### src/rtl/l5_ram_master.sv
// Initiator for the L5 RAM: takes burst commands, streams write words in and
// read words out, one RAM access per clock with a wrapping word address.
module l5_ram_master #(
    parameter int ADDR_W = 8,
    parameter int DATA_W = 32,
    parameter int LEN_W  = 4
) (
    input  logic              clk,
    input  logic              rst_n,
    input  logic              cmd_valid,
    output logic              cmd_ready,
    input  logic              cmd_write,
    input  logic [ADDR_W-1:0] cmd_addr,
    input  logic [LEN_W-1:0]  cmd_len,
    input  logic              wr_valid,
    output logic              wr_ready,
    input  logic [DATA_W-1:0] wr_data,
    output logic              rd_valid,
    input  logic              rd_ready,
    output logic [DATA_W-1:0] rd_data,
    output logic              rd_last,
    output logic              done,
    output logic [ADDR_W-1:0] ram_a,
    output logic              ram_cs,
    output logic              ram_oe,
    output logic              ram_we,
    output logic [DATA_W-1:0] ram_di,
    input  logic [DATA_W-1:0] ram_dout
);
    typedef enum logic [1:0] {IDLE, WR, RD} state_t;

    state_t            state, state_nxt;
    logic [ADDR_W-1:0] addr;
    logic [LEN_W-1:0]  count;
    logic              beat, issue, last;

    assign last  = (count == '0);
    assign beat  = (state == WR) && wr_valid;
    // A read issues only when the output register is free or being drained.
    assign issue = (state == RD) && (!rd_valid || rd_ready);

    assign ram_cs = beat | issue;
    assign ram_we = beat;
    assign ram_oe = issue;
    assign ram_a  = addr;
    assign ram_di = wr_data;

    always_ff @(posedge clk or negedge rst_n) begin
        if (!rst_n) state <= IDLE;
        else        state <= state_nxt;
    end

    always_comb begin
        state_nxt = state;
        cmd_ready = 1'b0;
        wr_ready  = 1'b0;
        case (state)
            IDLE: begin
                cmd_ready = 1'b1;
                if (cmd_valid) state_nxt = cmd_write ? WR : RD;
            end
            WR: begin
                wr_ready = 1'b1;
                if (beat && last) state_nxt = IDLE;
            end
            RD: begin
                if (issue && last) state_nxt = IDLE;
            end
            default: state_nxt = IDLE;
        endcase
    end

    always_ff @(posedge clk or negedge rst_n) begin
        if (!rst_n) begin
            addr     <= '0;
            count    <= '0;
            done     <= 1'b0;
            rd_valid <= 1'b0;
            rd_last  <= 1'b0;
            rd_data  <= '0;
        end else begin
            done <= (beat | issue) && last;
            if (state == IDLE && cmd_valid) begin
                addr  <= cmd_addr;
                count <= cmd_len;
            end else if (beat | issue) begin
                addr  <= addr + 1'b1;
                count <= count - 1'b1;
            end
            if (issue) begin
                rd_data  <= ram_dout;
                rd_valid <= 1'b1;
                rd_last  <= last;
            end else if (rd_ready) begin
                rd_valid <= 1'b0;
            end
        end
    end
endmodule

### config.mk
export PLATFORM = asap7
export DESIGN_NAME = l5_ram_master
export DESIGN_NICKNAME = d
export VERILOG_FILES = /design/src/rtl/l5_ram_master.sv
export SDC_FILE = /design/constraint.sdc
export NUM_CORES = 1
export LEC_CHECK = 0
export BUFFER_PORTS_ARGS = -buffer_cell BUFx4_ASAP7_75t_R
export CORE_UTILIZATION = 46
export CORNER = WC
export DETAILED_ROUTE_END_ITERATION = 10
export HOLD_SLACK_MARGIN = 10.0
export PLACE_DENSITY = 0.82
export SLEW_MARGIN = 20
export SYNTH_ARGS = -nofsm -noshare
export SYNTH_HDL_FRONTEND = slang
export SYNTH_SLANG_ARGS = --single-unit
export TNS_END_PERCENT = 30
### constraint.sdc
# times in ps, capacitances in fF
create_clock -name clk -period 540 [get_ports clk]
set_clock_uncertainty 10 [all_clocks]
set_input_delay 27 -clock clk [delete_from_list [all_inputs] [get_ports clk]]
set_output_delay 27 -clock clk [all_outputs]
set_load 1 [all_outputs]
; ---- Word-level counts from Yosys, hierarchy flattened
; Cells that the tools add are included.
[word_totals]
register_bits = 49
word_cells = 41
[classes]
n_addsub = 2
n_eq_ne = 5
muxes = 13
bitwise = 1
reduce_logical = 13
[op_table]
columns = operator, count
row1 = $mux 8, 2
row2 = $add 8x1->8 const B, 1
row3 = $mux 2, 4
row4 = $mux 4, 2
row5 = $logic_and 1x1->1, 6
row6 = $pmux 2 s3, 1
row7 = $logic_not 4->1, 1
row8 = $mux 1, 4
row9 = $ne 2x1->1 const B, 2
row10 = $reduce_bool 2->1, 2
row11 = $sub 4x1->4 const B, 1
row12 = $reduce_and 3->1, 1
row13 = $eq 2x1->1 const B, 1
row14 = $eq 2x2->1 const B, 1
row15 = $logic_not 2->1, 1
row16 = $ne 2x2->1 const B, 1
row17 = $logic_not 1->1, 1
row18 = $logic_or 1x1->1, 1
row19 = $or 1x1->1, 1

; ---- Longest topological paths before layout
; Gate-level depths: netlist of the first run.
[logic_depth]
ltp_word = 6
ltp_mapped = 8

; ---- Worst setup path after synthesis of the first run
; Ideal clock, no wire load.
[synth_path]
path_type = reg2reg
start = register state[0]
end = register addr[2], in the netlist ram_a[2]
setup_ps = 32.5
arrival_time_ps = 370.4
required_ps = 497.5
path_slack_ps = 127.2
stages_incl_launch_ff = 9
path_buffers = 1
synth_period_minus_slack_ps = 412.8
path_cell_list = DFFASRHQNx1 INVx2 OR3x2 INVx3 NOR2x2 INVx4 AO221x1 OA211x2 BUFx6f
[synth_via]
elab_chain_cells = 4
elab_cells_between_ends = 9
[synth_rtl]
columns = item, line_no
row1 = "start, declared", 32  ; state_t state, state_nxt;
row2 = "start signal, assigned", 50  ; else state <= state_nxt;
row3 = $eq 2x1->1 / $eq 2x2->1 (equally long branches), "38, 40"
row4 = $logic_and 1x1->1 (on tied branches), "38, 40"
row5 = $or 1x1->1 (*), -
row6 = via ram_cs, 24  ; output logic ram_cs,
row7 = $reduce_bool 2->1 (no line) (*), -
row8 = "end signal, assigned", 84  ; addr <= cmd_addr;
row9 = "end signal, assigned", 87  ; addr <= addr + 1'b1;
row10 = "end, declared", 33  ; logic [ADDR_W-1:0] addr;
; The timed path passes the listed nets; every way through them passes the cells marked *.
; A chain may end at the register's enable or synchronous reset.

; ---- Worst setup path in the final report of the first run
[layout_path]
start = register state[0]
end = output ram_oe
[layout_via]
elab_chain_cells = 2
[layout_rtl]
columns = item, line_no
row1 = $eq 2x2->1, 40  ; assign issue = (state == RD) && (!rd_valid || rd_ready);
row2 = $logic_and 1x1->1, 40
row3 = "end, declared", 25  ; output logic ram_oe,
; Every way passes these cells.

==> summary.txt, run 1 <==
Final slew viol count -> 0
Starting density of the core -> 47.9%
Clock buffer depth -> 2
Clock Latency Late Sink -> 84 ps
Mean Syn Cell Area -> 0.136 um^2
Placement Setup Slack -> 84.5 ps
Vias post-DR -> 2968
Vias in the first global route -> 2823
Total inserted antenna cells -> 0
RSZ-0062 raised after global routing -> no
Routed len/inst -> 1.59 um
Clk slew on worst S/H paths -> 64 ps
GRT Total Usage -> 8.27%
First-pass GRT wire length -> 1320 um
Max FO, Critical Path -> 31
Chip width -> 11.0 um
YS warnings -> 1
Worst Tran Pin Value -> 187 ps
Endpoint type of the worst setup path -> output pin
Drt total wl -> 841 um
Clock sink count -> 49
Grt total ovfl -> 0
Post-synth cell types -> 32
Pre-antenna DRT Iters -> 4
DIE AREA -> 120 um^2
P_leak -> 582 nW
Synth area leaders -> DFFASRHQNx1 (50%), AND2x2 (10%), AO21x1 (9.3%), BUFx2 (7.7%), INVx1 (5.3%)
Yosys top cell by area -> DFFASRHQNx1
Port bufs -> 97
Setup WS post-layout -> 30.5 ps
Final GP Congestion -> 0.498
Synthesized area -> 36.9 um^2
Worst vdd ir -> 2.34 mV
Max-slew headroom -> 41.7%
Row count -> 32
Share of cells above drive strength 1 -> 54.3%
IO Count -> 162
Initial DRC Count -> 99
Hold crit path type -> in2reg
CTS tree -> built
FF+latch count, synth -> 49
WHS -> 15.5 ps
Core Area -> 77.0 um^2
Placed cell count -> 435
Layout Utilization -> 70.3%
Max Cap Viol -> 0
Hpwl dp -> 566 um
Cell Count, Final, Fillers Out -> 528
Startpoint class of the critical path -> register
TritonCTS buffer count -> 5
Post-Synthesis Cells -> 271
Required @ worst endpoint -> 503 ps
Kind of critical path -> reg2out
Outcome -> finished clean
Ratio of final minimum period to clock period -> 94.4%
Synth top area share -> 50.4%
Post-layout net count -> 545
Clk root buf -> BUFx2
DR vias/cell -> 5.62
Setup TNS -> 0 ps
WP data arrival -> 473 ps
Fmax -> 1960 MHz
Pin count of the biggest net entering global routing -> 50
Antenna-violating nets left -> 0
Power Dens Cells -> 8860 mW/mm^2
Setup violators final -> 0
Sequential element share of the synthesized area -> 50.4%
Tmin final -> 510 ps
Htree depth -> 2
# DRC -> 0
Area grow syn2layout -> 46.8%
Die Y -> 11.0 um
Final Hold Vio Count -> 0
[layer usage]
metal / wire (um) / vias up / global-route usage [%]
M7: 0 / - / 0
M6: 0 / 0 / 0.160
M5: 52 / 6 / 3.59
M4: 92 / 114 / 2.96
M3: 406 / 201 / 15.6
M2: 290 / 1512 / 18.6
M1: - / 1135 / -
[stage by stage]
step | instance area, um^2 | total power, mW
global placement | 47.1 | 0.426
CTS | 52.7 | 0.478
finish | 54.1 | 0.479
global route | 54.1 | 0.499
floorplan | 39.0 | 0.354
detailed placement | 47.1 | 0.429
[where the power goes]
| part | total [mW] | switching (mW) | internal [mW] |
|---|---|---|---|
| logic | 0.274 | 0.116 | 0.158 |
| clock network | 0.0402 | 0.0258 | 0.0144 |
| registers | 0.165 | 0.0205 | 0.145 |
| total | 0.479 | 0.162 | 0.317 |
[flip-flops by register name, summed over array words and instances (netlist names)]
name	flops
ram_a	8
rd_data	32
count	4
done	1
state	2
rd_valid	1
rd_last	1
[timing repair]
item / 4_1_cts / 5_1_grt
hold buffers: 65 / 20
setup buffers: 0 / 0
endpoints found under the setup margin: 1 / 0
endpoints found under the hold margin: 96 / 20
[layout make-up]
cell class / count / area [um^2]
sequential: 49 / 18.6
tap: 64 / 1.87
tie: 49 / 2.14
inverter: 48 / 2.19
clock inverter: 1 / 0.0729
timing repair buffer: 184 / 16.4
clock buffer: 7 / 0.612
fill: 364 / 22.8
multi-input combinational: 126 / 12.3
[cell families after synthesis]
kind of cell | Yosys count | synth area share (%)
buffers and inverters | 95 | 16.1
and+or+nand+nor | 61 | 14.8
AOI/OAI and AO/OA | 60 | 16.3
DFF | 49 | 50.4
xor gates and xnor gates | 5 | 2.29
other | 1 | 0.119
[synthesized netlist by cell type]
cell,count
AOI211x1,2
NOR2x1,4
INVx1,45
OR3x2,1
INVx3,1
OA21x2,4
AND4x1,1
AO32x1,2
INVx4,1
TIEHIx1,1
OR3x1,1
OAI22x1,1
BUFx4f,3
BUFx3,3
OR4x1,2
INVx2,1
AO221x1,3
BUFx6f,2
XNOR2x2,2
AO21x1,39
AND3x1,3
XNOR2x1,3
AOI21x1,1
NAND2x1,5
AO21x2,1
DFFASRHQNx1,49
OR2x2,1
NOR2x2,1
OA211x2,5
AND2x2,42
BUFx2,39
OAI21x1,2
[path summary, 6_finish.rpt]
check | startpoint | endpoint | slack [ps] | cells after the start
worst max-delay path | state[0] | ram_oe | 30 | 5
worst min register to register | rd_data[30] | rd_data[30] | 90 | 2
max in group asynchronous | rst_n | rd_data[17] | 438 | 5
min in group asynchronous | rst_n | rd_data[9] | 27 | 5
worst max register to register | state[0] | rd_data[12] | 103 | 6
worst min-delay path | ram_dout[26] | rd_data[26] | 15 | 4
[placed cells by master, fill, tap and decap left out, types with 2 or more instances in the layout]
master and n:
AOI211x1 2, OA211x2 5, BUFx8 2, INVx3 2
OR4x1 2, OA21x2 4, AO221x1 3, INVx1 45
NAND2x1 5, NOR2x1 4, BUFx4 97, AO21x1 39
AND2x2 42, XNOR2x2 2, XNOR2x1 3, OAI21x1 2
AND3x1 3, AO32x1 2, DFFASRHQNx1 49, BUFx2 91
TIEHIx1 49
[critical path, stage by stage (launching register included)]
cell	delay, ps
DFFASRHQNx1	129
INVx2	26
OR3x2	62
INVx3	30
BUFx3	71
BUFx4	63
No activity file was read; power rests on OpenSTA's default activity.
==> run 2: changes to the inputs <==
Settings changed: CORE_UTILIZATION 46 to 30, PLACE_DENSITY 0.82 to unset.
==> run 2 against run 1 <==
  * Wire length decreased by 1.1%
  * Maximum frequency increased by 1.4%
  * Combinational power about the same
  * Core utilization decreased by 25 points
  * Cell area decreased by 1.4%
  * Die area increased by 43%
  * Global-route usage decreased by 2.4 points
  * Non-clock buffer count decreased by 21
  * Critical path type unchanged
  * Critical endpoint unchanged
==> summary.txt, run 2 (synthesized netlist as in run 1, its figures left out) <==
Outcome -> finished clean
Kind of critical path -> reg2out
RSZ-0062 raised after global routing -> no
Ratio of final minimum period to clock period -> 93.1%
Pin count of the biggest net entering global routing -> 50
Slowest-stage cell, CP -> DFFASRHQNx1
CTS tree -> built
Area grow syn2layout -> 44.8%
Initial DRC Count -> 68
Worst Tran Pin Value -> 180 ps
Postcts setup bufs -> 0
Final slew viol count -> 0
P_leak -> 570 nW
Worst vdd ir -> 3.50 mV
Fmax -> 1990 MHz
TritonCTS buffer count -> 5
Max FO, Critical Path -> 22
Htree depth -> 2
Crit-path cells -> INVx2 > OR3x2 > INVx3 > BUFx3 > BUFx4
Final Hold Vio Count -> 0
# DRC -> 0
Setup TNS -> 0 ps
Final GP Congestion -> 0.502
Die Y -> 13.1 um
Commonest non-fill, non-tap cell in the layout -> BUFx4
Port bufs -> 97
Hpwl dp -> 603 um
Biggest register -> rd_data
Layout filler cell count -> 629
Starting density of the core -> 31.0%
Share of cells above drive strength 1 -> 52.1%
Antenna-violating nets left -> 0
Largest register FFs -> 32
Clock buffer depth -> 2
Slowest cell delay on critical path -> 123 ps
Clk slew on worst S/H paths -> 42 ps
Drt total wl -> 832 um
First-pass GRT wire length -> 1320 um
DR vias/cell -> 5.51
Commonest cells after routing, fill and taps aside -> BUFx4 (102), BUFx2 (64), DFFASRHQNx1 (49), TIEHIx1 (49), INVx1 (45)
Required @ worst endpoint -> 503 ps
Setup WS post-layout -> 37.4 ps
Core Area -> 119 um^2
Startpoint class of the critical path -> register
CP bufs+invs -> 4
Post-layout net count -> 524
Reg2reg setup slack -> 94 ps
Vias post-DR -> 2884
IO Count -> 162
GRT Total Usage -> 5.91%
Max-slew headroom -> 43.7%
Post-layout power -> 0.489 mW
Endpoint type of the worst setup path -> output pin
Clk root buf -> BUFx4
Row count -> 40
WP data arrival -> 466 ps
Vias in the first global route -> 2862
Clock sink count -> 49
Total inserted antenna cells -> 0
Chip width -> 13.1 um
Worst path top cell family by delay -> buffers and inverters
Routed len/inst -> 1.59 um
Power Dens Cells -> 9150 mW/mm^2
Clock Latency Late Sink -> 84 ps
Placement Setup Slack -> 86.7 ps
DIE AREA -> 171 um^2
Grt total ovfl -> 0
Max Cap Viol -> 0
Setup violators final -> 0
Pre-antenna DRT Iters -> 2
Hold crit path type -> in2async
Tmin final -> 503 ps
## run 2: area by class of cell
type,count,area (um^2),share of cell area [%]
clock buffers,7,0.889,1.67
clock inverters,1,0.102,0.191
inverters,48,2.19,4.10
multi-input cells,126,12.3,23.1
flip-flops and latches,49,18.6,34.8
well taps,80,2.33,4.37
tie cells,49,2.14,4.02
repair buffers,163,14.8,27.8
## run 2: tightest hold or removal path: cells and delay by family
family,cells,cell delay [ps]
buf+inv,4,130
## run 2: per-stage QoR
step	hold WS [ps]	cells	util [%]	instance area, um^2
after CTS	10.1	520	44.7	53.1
after global routing	12.2	523	44.9	53.4
after global placement	43.6	451	40.0	47.6
after floorplan	-11.2	319	-	39.0
final	11.6	523	44.9	53.4
after detailed placement	44.0	451	40.0	47.6
## run 2: repair_timing
action,in CTS,in global routing
setup endpoints to repair,0,1
hold endpoints to repair,96,3
hold buffers,61,3
## run 2: where the power goes
part	leakage [nW]	switching (mW)	internal [mW]
Clock	17.6	0.0276	0.0251
Combinational	438	0.114	0.156
Sequential	115	0.0200	0.145
## run 2: metal layers
layer	GRT usage, %	wire length, um	part of all wire [%]	up-vias
M1	-	-	-	1093
M2	12.1	291	35	1488
M3	11.4	372	45	184
M4	3.17	102	12	107
M5	2.35	64	7.7	12
M6	0.226	1	0.12	0
M7	0	0	0	-
## run 2: path summary, 6_finish.rpt
| check | startpoint | end | cells past startpoint |
|---|---|---|---|
| max in group asynchronous | rst_n | rd_data[8] | 4 |
| hold / removal | rst_n | rd_data[16] | 4 |
| hold reg to reg | rd_data[26] | rd_data[26] | 2 |
| setup reg to reg | state[0] | ram_a[6] | 7 |
| min in group clk | ram_dout[26] | rd_data[26] | 4 |
| setup / recovery | state[0] | ram_oe | 5 |
==> run 3: changes to the inputs <==
Settings changed: CORE_MARGIN set to 1.5, SETUP_SLACK_MARGIN set to 10.0, SKIP_CTS_REPAIR_TIMING set to 1.
==> run 3 against run 2 <==
  * Global-route usage decreased by 0.72 points
  * Core utilization decreased by 0.34 points
  * Die area increased by 16%
  * Critical path depth unchanged
  * Worst setup slack got worse by 0.47 ps
  * Flip-flop and latch count unchanged
  * Clock power decreased by 10%
  * First-iteration DRC count decreased by 32%
  * Total power decreased by 1.0%
==> summary.txt, run 3 (synthesized netlist as in run 1, its figures left out) <==
Total inserted antenna cells -> 0
Setup TNS -> 0 ps
Fmax -> 1990 MHz
Startpoint class of the critical path -> register
Max-slew headroom -> 41.1%
Starting density of the core -> 30.8%
Power Dens Cells -> 9080 mW/mm^2
Max FO, Critical Path -> 23
Pre-antenna DRT Iters -> 3
Crit. Startpoint -> state[0]
RSZ-0062 raised after global routing -> no
Final slew viol count -> 0
Core Area -> 120 um^2
Final GP Congestion -> 0.496
TritonCTS buffer count -> 5
WP data arrival -> 466 ps
Vias in the first global route -> 2485
Ratio of final minimum period to clock period -> 93.2%
Worst Tran Pin Value -> 188 ps
Clock Latency Late Sink -> 85 ps
IO Count -> 162
Htree depth -> 2
Max Cap Viol -> 0
Register-to-Register Path Depth -> 7
Reg2reg setup slack -> 86 ps
Drt total wl -> 864 um
Vias post-DR -> 2888
Clock sink count -> 49
Outcome -> finished clean
Kind of critical path -> reg2out
DIE AREA -> 198 um^2
Chip width -> 14.1 um
Setup violators final -> 0
P_leak -> 567 nW
Commonest cells after routing, fill and taps aside -> BUFx4 (102), BUFx2 (64), DFFASRHQNx1 (49), TIEHIx1 (49), INVx1 (45)
Share of cells above drive strength 1 -> 52.1%
DR vias/cell -> 5.52
CTS tree -> built
GRT Total Usage -> 5.20%
Grt total ovfl -> 0
Post-layout net count -> 524
Clk slew on worst S/H paths -> 43 ps
# DRC -> 0
Layout filler cell count -> 622
Crit Reg-Reg Startpoint -> state[0]
First-pass GRT wire length -> 1310 um
Reg-to-reg endpoint -> ram_a[6]
Biggest register -> rd_data
Worst Setup EP -> ram_oe
Required @ worst endpoint -> 503 ps
Final Hold Vio Count -> 0
Port bufs -> 97
Clk root buf -> BUFx4
Routed len/inst -> 1.65 um
Pin count of the biggest net entering global routing -> 50
Tmin final -> 503 ps
Largest register FFs -> 32
Hpwl dp -> 618 um
WHS -> 11.7 ps
Initial DRC Count -> 46
Antenna-violating nets left -> 0
Row count -> 40
Commonest non-fill, non-tap cell in the layout -> BUFx4
Clock buffer depth -> 2
Worst vdd ir -> 3.62 mV
Endpoint type of the worst setup path -> output pin
Area grow syn2layout -> 44.4%
Die Y -> 14.1 um
Hold crit path type -> in2async
## run 3: cell count changes in the layout (fill, tap and decap cells not counted)
cell    previous run  this run
INVx5              1         0
BUFx10             1         0
INVx4              1         2
INVx3              1         2
## run 3: worst max-delay path, cell delays in order, from the launching register on
cell and delay [ps]:
DFFASRHQNx1 123, INVx2 26, OR3x2 62, INVx3 48, BUFx3 69, BUFx4 51
## run 3: through the flow
step	std cells	util [%]	worst slack [ps]	power, mW	instance area, um^2
6_report	523	44.5	36.9	0.483	53.2
5_1_grt	523	44.5	11.0	0.508	53.2
4_1_cts	459	40.5	7.68	0.480	48.4
3_5_place_dp	451	39.8	87.3	0.432	47.6
3_3_place_gp	451	39.8	94.5	0.431	47.6
2_1_floorplan	319	-	127	0.354	39.0
## run 3: how the worst min path moves through the flow
stage | start | end | slack [ps] | depth (start not counted)
6_report | rst_n | rd_data[7] | 12 | 4
5_1_grt | rst_n | rd_data[7] | 13 | 4
4_1_cts | cmd_write | state[1] | -56 | 2
3_3_place_gp | cmd_write | state[1] | 44 | 2
2_1_floorplan | rst_n | count[0] | -11 | 0
3_5_place_dp | cmd_write | state[1] | 44 | 2
## run 3: power by group
| group | total (mW) | switching, mW | leakage, nW | internal [mW] |
|---|---|---|---|---|
| Sequential | 0.165 | 0.0202 | 115 | 0.145 |
| Combinational | 0.271 | 0.114 | 438 | 0.156 |
| Clock | 0.0474 | 0.0280 | 14.0 | 0.0194 |
| Total | 0.483 | 0.163 | 567 | 0.320 |
## run 3: layout make-up
class / count / area (um^2) / share of cell area, %
sequential: 49 / 18.6 / 34.9
tap: 80 / 2.33 / 4.38
tie: 49 / 2.14 / 4.03
clock buffer: 6 / 0.685 / 1.29
clock inverter: 2 / 0.160 / 0.301
inverter: 48 / 2.19 / 4.11
timing repair buffer: 163 / 14.8 / 27.9
multi-input combinational: 126 / 12.3 / 23.1
## run 3: layer usage
metal	global-route usage, %	wire length (um)	vias to the layer above
M7	0	0	-
M6	0.0628	0	0
M5	2.06	56	4
M4	2.24	81	114
M3	9.57	386	179
M2	11.7	340	1497
M1	-	-	1094
